--- src/rtl/ula_pkg.sv ---
// Shared ULA definitions: opcode encodings, datapath width and the
// multiply sequencer state type.
package ula_pkg;

  localparam int XLEN = 64;

  localparam logic [2:0] ULA_ADD = 3'b000;
  localparam logic [2:0] ULA_SUB = 3'b001;
  localparam logic [2:0] ULA_SLT = 3'b101;
  localparam logic [2:0] ULA_SLL = 3'b110;
  localparam logic [2:0] ULA_SRL = 3'b111;

  typedef enum logic [1:0] {
    IDLE  = 2'd0,
    STEP  = 2'd1,
    SHIFT = 2'd2,
    DONE  = 2'd3
  } mul_state_t;

endpackage

--- src/rtl/ula_operand_mux.sv ---
// Chooses who drives the shared ULA: the multiply sequencer (sel=1)
// or the EX stage (sel=0). Purely combinational.
module ula_operand_mux #(
  parameter int XLEN = 64
) (
  input  logic            sel,
  input  logic [XLEN-1:0] seq_operand1,
  input  logic [XLEN-1:0] seq_operand2,
  input  logic [2:0]      seq_src,
  input  logic [XLEN-1:0] ex_operand1,
  input  logic [XLEN-1:0] ex_operand2,
  input  logic [2:0]      ex_src,
  output logic [XLEN-1:0] ula_operand1,
  output logic [XLEN-1:0] ula_operand2,
  output logic [2:0]      ula_src
);

  assign ula_operand1 = sel ? seq_operand1 : ex_operand1;
  assign ula_operand2 = sel ? seq_operand2 : ex_operand2;
  assign ula_src      = sel ? seq_src      : ex_src;

endmodule

--- src/rtl/ula_mul_sequencer.sv ---
// Shift-add RV64 MUL controller that borrows the shared ULA for its add
// and shift-left steps, stalling EX (busy) until the product is consumed.
module ula_mul_sequencer
  import ula_pkg::*;
#(
  parameter int XLEN       = ula_pkg::XLEN,
  parameter int EARLY_EXIT = 1
) (
  input  logic            clk,
  input  logic            reset,
  input  logic            flush,
  input  logic            start_valid,
  output logic            start_ready,
  input  logic [XLEN-1:0] start_a,
  input  logic [XLEN-1:0] start_b,
  output logic            result_valid,
  input  logic            result_ready,
  output logic [XLEN-1:0] result,
  output logic            busy,
  input  logic [XLEN-1:0] ex_operand1,
  input  logic [XLEN-1:0] ex_operand2,
  input  logic [2:0]      ex_ula_src,
  output logic [XLEN-1:0] ula_operand1,
  output logic [XLEN-1:0] ula_operand2,
  output logic [2:0]      ula_src,
  input  logic [XLEN-1:0] ula_result
);

  localparam int CNT_W = $clog2(XLEN + 1);

  mul_state_t      state;
  mul_state_t      state_next;
  logic [XLEN-1:0] mcand;
  logic [XLEN-1:0] mplier;
  logic [XLEN-1:0] prod;
  logic [CNT_W-1:0] cnt;

  logic            accept;
  logic            load_prod;
  logic            do_shift;
  logic            finish;
  logic            seq_sel;
  logic [XLEN-1:0] seq_operand1;
  logic [XLEN-1:0] seq_operand2;
  logic [2:0]      seq_src;

  assign finish = (EARLY_EXIT != 0) ? (mplier == '0) : (cnt == CNT_W'(XLEN));

  always_comb begin
    state_next   = state;
    accept       = 1'b0;
    load_prod    = 1'b0;
    do_shift     = 1'b0;
    seq_operand1 = prod;
    seq_operand2 = mcand;
    seq_src      = ULA_ADD;
    case (state)
      IDLE: begin
        if (start_valid && !flush) begin
          accept     = 1'b1;
          state_next = STEP;
        end
      end
      STEP: begin
        if (finish) begin
          state_next = DONE;
        end else if (mplier[0]) begin
          load_prod  = 1'b1;
          state_next = SHIFT;
        end else begin
          seq_operand1 = mcand;
          seq_operand2 = XLEN'(1);
          seq_src      = ULA_SLL;
          do_shift     = 1'b1;
        end
      end
      SHIFT: begin
        seq_operand1 = mcand;
        seq_operand2 = XLEN'(1);
        seq_src      = ULA_SLL;
        do_shift     = 1'b1;
        state_next   = STEP;
      end
      DONE: begin
        if (result_ready && !flush) state_next = IDLE;
      end
      default: state_next = IDLE;
    endcase
    // Pipeline abort overrides every transition, including accept and handoff.
    if (flush) state_next = IDLE;
  end

  always_ff @(posedge clk or posedge reset) begin
    if (reset) begin
      state  <= IDLE;
      mcand  <= '0;
      mplier <= '0;
      prod   <= '0;
      cnt    <= '0;
    end else begin
      state <= state_next;
      if (accept) begin
        mcand  <= start_a;
        mplier <= start_b;
        prod   <= '0;
        cnt    <= '0;
      end else begin
        if (load_prod) prod <= ula_result;
        if (do_shift) begin
          mcand  <= ula_result;
          mplier <= mplier >> 1;
          cnt    <= cnt + 1'b1;
        end
      end
    end
  end

  assign seq_sel      = (state == STEP) || (state == SHIFT);
  assign busy         = (state != IDLE);
  assign start_ready  = (state == IDLE) && !flush;
  assign result_valid = (state == DONE) && !flush;
  assign result       = prod;

  ula_operand_mux #(
    .XLEN(XLEN)
  ) u_mux (
    .sel          (seq_sel),
    .seq_operand1 (seq_operand1),
    .seq_operand2 (seq_operand2),
    .seq_src      (seq_src),
    .ex_operand1  (ex_operand1),
    .ex_operand2  (ex_operand2),
    .ex_src       (ex_ula_src),
    .ula_operand1 (ula_operand1),
    .ula_operand2 (ula_operand2),
    .ula_src      (ula_src)
  );

endmodule

--- config.mk ---
export PLATFORM = asap7
export DESIGN_NAME = ula_mul_sequencer
export DESIGN_NICKNAME = d
export VERILOG_FILES = /design/src/rtl/ula_pkg.sv /design/src/rtl/ula_operand_mux.sv /design/src/rtl/ula_mul_sequencer.sv
export SDC_FILE = /design/constraint.sdc
export NUM_CORES = 1
export LEC_CHECK = 0
export ABC_AREA = 1
export BUFFER_PORTS_ARGS = -buffer_cell BUFx4_ASAP7_75t_R
export CAP_MARGIN = 40
export CELL_PAD_IN_SITES_DETAIL_PLACEMENT = 1
export CELL_PAD_IN_SITES_GLOBAL_PLACEMENT = 1
export CORE_AREA = 2.5 2.5 24.9 25.1
export CORNER = BC
export CTS_CLUSTER_SIZE = 25
export DETAILED_ROUTE_END_ITERATION = 8
export DIE_AREA = 0 0 27.4 27.6
export GPL_ROUTABILITY_DRIVEN = 0
export GPL_TIMING_DRIVEN = 0
export PLACE_DENSITY_LB_ADDON = 0.1
export RECOVER_POWER = 50
export SLEW_MARGIN = 15
export SYNTH_ARGS = -nofsm -noshare
export SYNTH_HDL_FRONTEND = slang
export SYNTH_SLANG_ARGS = --single-unit
--- constraint.sdc ---
# times in ps, capacitances in fF
create_clock -name clk -period 580 [get_ports clk]
set_input_delay 116 -clock clk [delete_from_list [all_inputs] [get_ports clk]]
set_output_delay 116 -clock clk [all_outputs]
set_load 2 [all_outputs]
==> impl_metrics.json, run 1 <==
{
  "status": "finished clean",
  "clock_path_buffers": 2,
  "finalSetupViolCount": 0,
  "yosysWarningCount": 1,
  "clock_latency_ps": 63,
  "place_area_um2": 267,
  "grt_overflow_total": 0,
  "finalWirelength_mm": 8.20,
  "synth_commonest_cells": "294 x OAI21x1, 246 x AO21x1, 194 x DFFASRHQNx1",
  "path_cells": "BUFx2 > INVx1 > NOR2x1 > NOR2x1 > BUFx2 > BUFx2 > AOI22x1 > OAI21x1 > BUFx4",
  "grt_pass1_wl_mm": 11.6,
  "drv_cap": 0,
  "initial_core_util_pct": 40.2,
  "synth_area_um2": 199,
  "wl_per_cell_um": 3.35,
  "setup-tns-final_ps": 0,
  "preCtsSetupSlack_ps": 197,
  "ys_async_sr_fraction_pct": 100,
  "postCtsSetupBuffers": 0,
  "max_stage_delay_ps": 39,
  "yosysMostFrequentCell": "OAI21x1",
  "drtIter0Drc": 352,
  "swShare_pct": 46.5,
  "fin_worst_skew_ps": 5.87,
  "die-height_um": 27.6,
  "synthFlopType": "DFFASRHQNx1",
  "post-route-util_pct": 55.1,
  "antenna_cells": 0,
  "synth.distinct_cells": 25,
  "cts_max_level": 4,
  "p_leak_nw": 143,
  "avgSynthCellArea_um2": 0.130,
  "cts_tree": "built",
  "powerDensity_mw_per_mm2": 17500,
  "slew_violations": 0,
  "final_area_um2": 273,
  "cts_buffers": 17,
  "critPathArrivalTime_ps": 333,
  "synth-seq-cells": 194,
  "seq_area_frac_synth_pct": 37.0,
  "io_buffers": 525,
  "post_cts_resized": 0,
  "vias_per_cell": 7.54,
  "firstDrtPassIters": 4,
  "cts-root-buf": "BUFx8",
  "p_sw_mw": 2.22,
  "clk_pin_slew_worst_paths_ps": 11,
  "drtAntennaViolNets": 0,
  "hold_viol": 0,
  "final_nets": 2601,
  "grt_usage_pct": 12.7,
  "min_period_ps": 449,
  "dpl.hpwl_mm": 6.87,
  "comb_power_share_pct": 68.0,
  "power_frac_clock_pct": 11.2,
  "grt_max_degree": 46,
  "die_area_um2": 756,
  "rsz0062_at_grt": "false",
  "critPathMaxFanout": 10,
  "finalPower_mw": 4.79,
  "slew_headroom_pct": 10.1,
  "cts_sinks": 194,
  "p_seq_share_pct": 20.8,
  "p_int_mw": 2.56,
  "drc_errors": 0,
  "grt_pass1_vias": 17530,
  "startpoint_type": "flop",
  "worst-slew-pin-transition_ps": 288,
  "required_ps": 464,
  "core_um2": 495,
  "rows": 82,
  "fp.dieW_um": 27.4,
  "hp-class": "flop to flop",
  "drive_above_1_share_pct": 34.2,
  "yosys-top-cells-area": "DFFASRHQNx1 37%, OAI21x1 17%, AO21x1 11%",
  "io_pins": 526,
  "ir_drop_uv": 4510,
  "endpoint_kind": "output port",
  "finalCritPeriodShare_pct": 77.4,
  "cp_common_cell": "BUFx2",
  "vias": 18469,
  "synth_top_area_share_pct": 37.0,
  "syn_inst": 1532,
  "worst_slack_ps": 131,
  "critPathSlowestCell": "DFFASRHQNx1",
  "path_class": "flop to output port",
  "area_delta_synth_final_pct": 37.1,
  "hold_buffers": 0,
  "yosys.area.top_type": "DFFASRHQNx1",
  "timing.fmax_mhz": 2230
}
[cell type report]
class | count | area [um2]
fill | 3648 | 222
multi-input combinational | 1048 | 106
sequential | 194 | 73.5
timing repair buffer | 529 | 53.9
buffer | 146 | 12.2
tie | 194 | 8.49
clock buffer | 25 | 6.52
inverter | 143 | 6.25
tap | 164 | 4.78
clock inverter | 7 | 0.554
[worst max-delay path, delay by kind of cell, from the launching register on]
kind / cells / cell delay [ps]
simple gates: 2 / 58
buf+inv: 5 / 131
flops: 1 / 38
compound gates: 2 / 33
[stage by stage]
stage | instances | hold WS, ps
finish | 2450 | 38.0
global route | 2450 | 39.0
CTS | 2450 | 38.2
detailed placement | 2418 | 38.0
global placement | 2414 | 37.6
floorplan | 1725 | 36.8
[cell families (layout without fill, tap and decap cells)]
logic type,count (synthesis),after routing,synth area share [%]
buffers and inverters,289,850,9.41
DFF,194,194,37.0
AOI/OAI and AO/OA,701,701,38.2
other,1,194,0.0220
and+or+nand+nor,347,347,15.4
[cell usage in the layout (no fill, tap or decap), types with 3 or more instances in the layout]
master and n:
AO22x1 14, AO21x1 246, INVx1 143, AOI21x1 17, AOI22x1 51, TIEHIx1 194, AND3x1 90, NOR2x1 138
OAI21x1 294, OA21x2 16, BUFx4f 8, BUFx8 4, INVx4 3, BUFx3 25, BUFx4 529, BUFx16f 16
DFFASRHQNx1 194, BUFx2 112, INVx3 4, AO32x1 63, AND2x2 57, NAND2x1 60, BUFx12f 4
[power groups by stage]
stage                     sequential (mW)  combinational (mW)  clock (mW)
after floorplan                     0.987                2.26           0
after global placement               1.01                3.24           0
after detailed placement             1.01                3.28           0
after CTS                           0.997                3.29       0.540
after global routing                 1.01                3.39       0.553
final                               0.997                3.25       0.534
[state kept, by name, indices dropped and copies added (netlist names)]
name and flops:
mcand 64, mplier 64, state 2, result 64
[path summary, 6_finish.rpt]
check                                   end  slack [ps]  cells past startpoint       from
min reg2reg                       mcand[30]          38                      1  mcand[30]
max                        ula_operand1[42]         131                      9   state[1]
max in group asynchronous         mcand[41]         239                      4      reset
min                               mcand[30]          38                      1  mcand[30]
min in group asynchronous        mplier[46]         127                      2      reset
max reg2reg                       mcand[17]         295                     11   state[1]
[layer usage]
layer	global-route usage (%)	wire length, um
M2	25.1	2720
M4	6.83	1120
M3	24.3	3660
M6	0	0
M7	0	0
M5	6.47	707
Power figures use the tool's default switching activity.
==> run 2: changes to the inputs <==
--- a/config.mk
+++ b/config.mk
@@ -10,11 +10,11 @@
 export CAP_MARGIN = 40
 export CELL_PAD_IN_SITES_DETAIL_PLACEMENT = 1
 export CELL_PAD_IN_SITES_GLOBAL_PLACEMENT = 1
-export CORE_AREA = 2.5 2.5 24.9 25.1
+export CORE_AREA = 2.5 2.5 26.2 26.4
 export CORNER = BC
 export CTS_CLUSTER_SIZE = 25
 export DETAILED_ROUTE_END_ITERATION = 8
-export DIE_AREA = 0 0 27.4 27.6
+export DIE_AREA = 0 0 28.7 28.9
 export GPL_ROUTABILITY_DRIVEN = 0
 export GPL_TIMING_DRIVEN = 0
 export PLACE_DENSITY_LB_ADDON = 0.1
==> constraint.sdc (replaced) <==
# times in ps, capacitances in fF
create_clock -name clk -period 392 [get_ports clk]
set_input_delay 78.4 -clock clk [delete_from_list [all_inputs] [get_ports clk]]
set_output_delay 78.4 -clock clk [all_outputs]
set_load 2 [all_outputs]
==> run 2 against run 1 <==
Net effect: the run now ends with capacitance limit, slew limit unresolved; clock power up 53%; critical path depth shrank 1; routed wire length up 4.0%; via count up 2.4%; register-to-register slack lost 160 ps; setup slack worse by 120 ps; clock skew rose by 0.26 ps; sequential share of layout area decreased by 0.46 points; total power up 52%; critical endpoint is now ula_operand1[61].
==> impl_metrics.json, run 2 (synthesis results as in run 1) <==
{
  "hold_buffers": 0,
  "cts_buffers": 17,
  "post-route-util_pct": 49.9,
  "final_nets": 2632,
  "p_seq_share_pct": 20.0,
  "antenna_cells": 0,
  "grt_pass1_wl_mm": 11.8,
  "fin_worst_skew_ps": 6.13,
  "globalRoutem2Util_pct": 24.2,
  "area_delta_synth_final_pct": 39.5,
  "powerDensity_mw_per_mm2": 26100,
  "clk_pin_slew_worst_paths_ps": 13,
  "grt_busiest_layer": "M2",
  "drv_cap": 1,
  "clock_latency_ps": 64,
  "die-height_um": 28.9,
  "drc_errors": 0,
  "vias_per_cell": 7.59,
  "timing.fmax_mhz": 2620,
  "cts_max_level": 4,
  "critPathMaxFanout": 19,
  "p_leak_nw": 149,
  "firstDrtPassIters": 4,
  "wl_per_cell_um": 3.42,
  "cts_sinks": 194,
  "core_um2": 556,
  "p_int_mw": 3.89,
  "io_buffers": 525,
  "layout_common_cells": "529 x BUFx4, 294 x OAI21x1, 246 x AO21x1, 194 x DFFASRHQNx1, 194 x TIEHIx1",
  "swShare_pct": 46.4,
  "required_ps": 314,
  "startpoint_type": "flop",
  "drive_above_1_share_pct": 35.2,
  "crit_family": "buffers and inverters",
  "place_area_um2": 267,
  "critPathSlowestCell": "DFFASRHQNx1",
  "io_pins": 526,
  "grt_pass1_vias": 17522,
  "initial_core_util_pct": 35.8,
  "max_stage_delay_ps": 40,
  "slew_violations": 68,
  "min_period_ps": 381,
  "grt_use_m4_pct": 6.82,
  "slew_headroom_pct": -47.1,
  "finalCritPeriodShare_pct": 97.3,
  "ir_drop_uv": 6580,
  "layout_commonest_cell": "BUFx4",
  "drtIter0Drc": 246,
  "finalWirelength_mm": 8.53,
  "p_sw_mw": 3.37,
  "die_area_um2": 829,
  "comb_power_share_pct": 68.7,
  "rsz0062_at_grt": "true",
  "grt_usage_pct": 12.0,
  "critPathArrivalTime_ps": 303,
  "path_cells": "BUFx3 > INVx1 > NOR2x2 > NOR2x1 > BUFx2 > AO22x1 > AO21x1 > BUFx4",
  "path_class": "flop to output port",
  "cp.buffers_inverters": 4,
  "hold_viol": 0,
  "power_frac_clock_pct": 11.3,
  "dpl.hpwl_mm": 6.93,
  "hp-class": "flop to flop",
  "fp.dieW_um": 28.7,
  "finalSetupViolCount": 0,
  "grt_max_degree": 76,
  "cts-root-buf": "BUFx8",
  "vias": 18909,
  "worst-slew-pin-transition_ps": 471,
  "drtAntennaViolNets": 0,
  "cts_tree": "built",
  "endpoint_kind": "output port",
  "nFillCells": 3933,
  "gr-usage-m3_pct": 22.5,
  "final_area_um2": 277,
  "setup-tns-final_ps": 0,
  "violations": "capacitance limit, slew limit",
  "holdWs_ps": 38.1,
  "status": "finished, violations left",
  "rows": 87,
  "clock_path_buffers": 2,
  "grt_overflow_total": 0
}
## run 2: power groups by stage
| stage | registers, mW | clock network [mW] | logic [mW] |
|---|---|---|---|
| after floorplan | 1.45 | 0 | 3.34 |
| after global placement | 1.49 | 0 | 4.83 |
| after detailed placement | 1.49 | 0 | 4.87 |
| after CTS | 1.45 | 0.827 | 4.98 |
| after global routing | 1.47 | 0.852 | 5.19 |
| final | 1.45 | 0.818 | 4.98 |
## run 2: cell type report
class	count	area, um2	share of cell area, %
Buffer	144	13.1	4.73
Clock buffer	21	6.18	2.23
Clock inverter	11	1.30	0.468
Inverter	143	6.27	2.26
Multi-Input combinational cell	1048	107	38.4
Sequential cell	194	73.5	26.5
Tap cell	174	5.07	1.83
Tie cell	194	8.49	3.06
Timing Repair Buffer	562	56.9	20.5
## run 2: what timing repair did
action / CTS / global route
cloned: 1 / 1
pin swaps: 4 / 8
setup buffers: 24 / 9
resized for setup: 27 / 18
endpoints found under the setup margin: 130 / 131
## run 2: per-stage QoR
step,power [mW],setup slack (ps),cells
final,7.25,10.7,2491
after global routing,7.51,-3.44,2491
after CTS,7.26,0.304,2482
after detailed placement,6.36,46.7,2426
after global placement,6.32,25.4,2424
after floorplan,4.79,101,1725
## run 2: layer usage
layer | vias to the layer above | share of wire (%) | wire length (um)
M1 | 6650 | - | -
M2 | 10586 | 34 | 2920
M3 | 1285 | 44 | 3760
M4 | 386 | 13 | 1130
M5 | 2 | 8.4 | 717
M6 | 0 | 0 | 0
M7 | - | 0 | 0
## run 2: final timing paths
check                                        end  cells after the start        from  slack, ps
worst min-delay path                   mcand[59]                      1   mcand[59]         38
min in group asynchronous             mplier[47]                      2       reset        113
worst max-delay path            ula_operand1[61]                      8    state[1]         11
worst min register to register         mcand[59]                      1   mcand[59]         38
max in group asynchronous             result[39]                      3       reset         38
worst max register to register         mplier[1]                     13  mplier[63]        132
## run 2: worst register-to-register path, stage delays in order, from the launching register on
cell and delay, ps:
DFFASRHQNx1 38, BUFx3 18, NAND2x1 14, NOR2x1 11
NAND2x1 11, NOR2x1 11, NAND2x1 18, OAI21x1 11
BUFx6f 17, AOI21x1 15, BUFx3 28, BUFx3 34
OAI21x1 13, OAI21x1 7
==> run 3: changes to the inputs <==
--- a/config.mk
+++ b/config.mk
@@ -19,7 +19,8 @@
 export GPL_TIMING_DRIVEN = 0
 export PLACE_DENSITY_LB_ADDON = 0.1
 export RECOVER_POWER = 50
-export SLEW_MARGIN = 15
+export REMOVE_ABC_BUFFERS = 1
+export SLEW_MARGIN = 30
 export SYNTH_ARGS = -nofsm -noshare
 export SYNTH_HDL_FRONTEND = slang
 export SYNTH_SLANG_ARGS = --single-unit
==> run 3 against run 2 <==
Net effect: the run now ends clean; cell count decreased by 0.28%; clock skew increased by 0.87 ps; sequential share of layout area decreased by 0.85 points; non-clock buffer count decreased by 7; total power increased by 5.9%; core utilization increased by 1.7 points; count of clock-buffer cells in the layout increased by 2; first-iteration DRC count increased by 41%; global-route usage decreased by 0.71 points; setup slack got worse by 4.7 ps; largest cell class unchanged; largest power group unchanged.
==> impl_metrics.json, run 3 (synthesis results as in run 1) <==
{
  "status": "finished clean",
  "gr-usage-m3_pct": 20.6,
  "slew_violations": 0,
  "grt_overflow_total": 0,
  "grt_busiest_layer": "M2",
  "cts_buffers": 17,
  "critPathMaxFanout": 8,
  "fp.dieW_um": 28.7,
  "finalSetupViolCount": 0,
  "drv_cap": 0,
  "vias_per_cell": 7.47,
  "grt_pass1_wl_mm": 11.3,
  "cp_common_cell": "NAND2x1",
  "grt_use_m4_pct": 7.77,
  "place_area_um2": 269,
  "finalWirelength_mm": 8.02,
  "clock_latency_ps": 64,
  "cts_sinks": 194,
  "required_ps": 314,
  "drive_above_1_share_pct": 35.2,
  "vias": 18558,
  "rsz0062_at_grt": "true",
  "hp-class": "primary input to flop",
  "io_pins": 526,
  "cts_tree": "built",
  "hold_viol": 0,
  "core_um2": 556,
  "path_class": "flop to output port",
  "endpoint_kind": "output port",
  "critPathSlowestCell": "DFFASRHQNx1",
  "min_period_ps": 386,
  "startpoint_type": "flop",
  "grt_usage_pct": 11.3,
  "max_stage_delay_ps": 49,
  "drc_errors": 0,
  "slew_headroom_pct": 49.0,
  "drtAntennaViolNets": 0,
  "path_cells": "NAND2x1 > NOR2x1 > NAND2x1 > NOR2x1 > NAND2x1 > OAI21x1 > BUFx6f > BUFx12f > BUFx12f > OA21x2 > AO21x1 > BUFx4f",
  "dpl.hpwl_mm": 6.07,
  "area_delta_synth_final_pct": 44.2,
  "antenna_cells": 0,
  "cts_max_level": 4,
  "post-route-util_pct": 51.6,
  "finalCritPeriodShare_pct": 98.5,
  "critPathArrivalTime_ps": 308,
  "grt_pass1_vias": 16904,
  "initial_core_util_pct": 35.8,
  "worst-slew-pin-transition_ps": 163,
  "globalRoutem2Util_pct": 22.1,
  "die_area_um2": 829,
  "p_leak_nw": 161,
  "cts-root-buf": "BUFx8",
  "cp.buffers_inverters": 4,
  "crit_family": "simple AND/OR/NAND/NOR gates",
  "rows": 87,
  "clock_path_buffers": 2,
  "final_area_um2": 287,
  "drtIter0Drc": 346,
  "firstDrtPassIters": 3,
  "ir_drop_uv": 6270,
  "timing.fmax_mhz": 2590,
  "grt_max_degree": 66,
  "powerDensity_mw_per_mm2": 26800,
  "die-height_um": 28.9,
  "layout_commonest_cell": "BUFx4",
  "wl_per_cell_um": 3.23,
  "layout_common_cells": "508 x BUFx4, 294 x OAI21x1, 246 x AO21x1, 194 x DFFASRHQNx1, 194 x TIEHIx1",
  "hold_buffers": 0,
  "fin_worst_skew_ps": 7.00,
  "clk_pin_slew_worst_paths_ps": 11,
  "holdWs_ps": 33.1,
  "io_buffers": 525,
  "final_nets": 2626
}
## run 3: final cells by class
type,count,area [um2]
fillers,3859,269
multi-input cells,1049,107
repair buffers,699,78.4
flip-flops and latches,194,73.5
tie cells,194,8.49
inverters,143,6.62
clock buffers,23,6.59
well taps,174,5.07
clock inverters,8,0.948
## run 3: through the flow
step | total power [mW] | cells | setup TNS, ps | setup slack [ps]
floorplan | 4.75 | 1579 | -232727 | -1223
global placement | 5.88 | 2278 | -462761 | -2313
detailed placement | 6.53 | 2347 | -4635 | -75.0
CTS | 7.57 | 2439 | -9.01 | -4.31
global route | 7.97 | 2484 | -110 | -5.82
finish | 7.68 | 2484 | 0 | 6.07
## run 3: tightest hold or removal path, stage by stage
cell and delay [ps]:
BUFx4 16, NAND2x1 9, OAI21x1 6
## run 3: power by group
part | internal (mW) | switching [mW] | leakage [nW] | total, mW
logic | 2.63 | 2.80 | 132 | 5.43
registers | 1.17 | 0.251 | 21.4 | 1.43
clock network | 0.494 | 0.332 | 7.16 | 0.826
total | 4.30 | 3.38 | 161 | 7.68
## run 3: final timing paths
check                      slack, ps  cells past startpoint               end         from
setup / recovery                   6                     12  ula_operand1[13]   mplier[56]
hold / removal                    33                      3        mplier[63]  start_b[63]
setup reg to reg                  14                     11          mcand[2]     state[0]
hold reg to reg                   38                      1         mcand[31]    mcand[31]
max in group asynchronous        155                      4         mcand[23]        reset
min in group asynchronous         48                      2        result[28]        reset
## run 3: per-layer routing
layer,routed length [um],share of wire (%),up-vias
M7,0,0,-
M6,0,0,0
M5,669,8.3,0
M4,1210,15,357
M3,3460,43,1201
M2,2690,34,10362
M1,-,-,6638
## run 3: repair_timing
item | in CTS | in global routing
cloned | 8 | 6
pin swaps | 11 | 18
setup buffers | 58 | 41
gates resized for setup | 43 | 23
setup endpoints to repair | 238 | 153
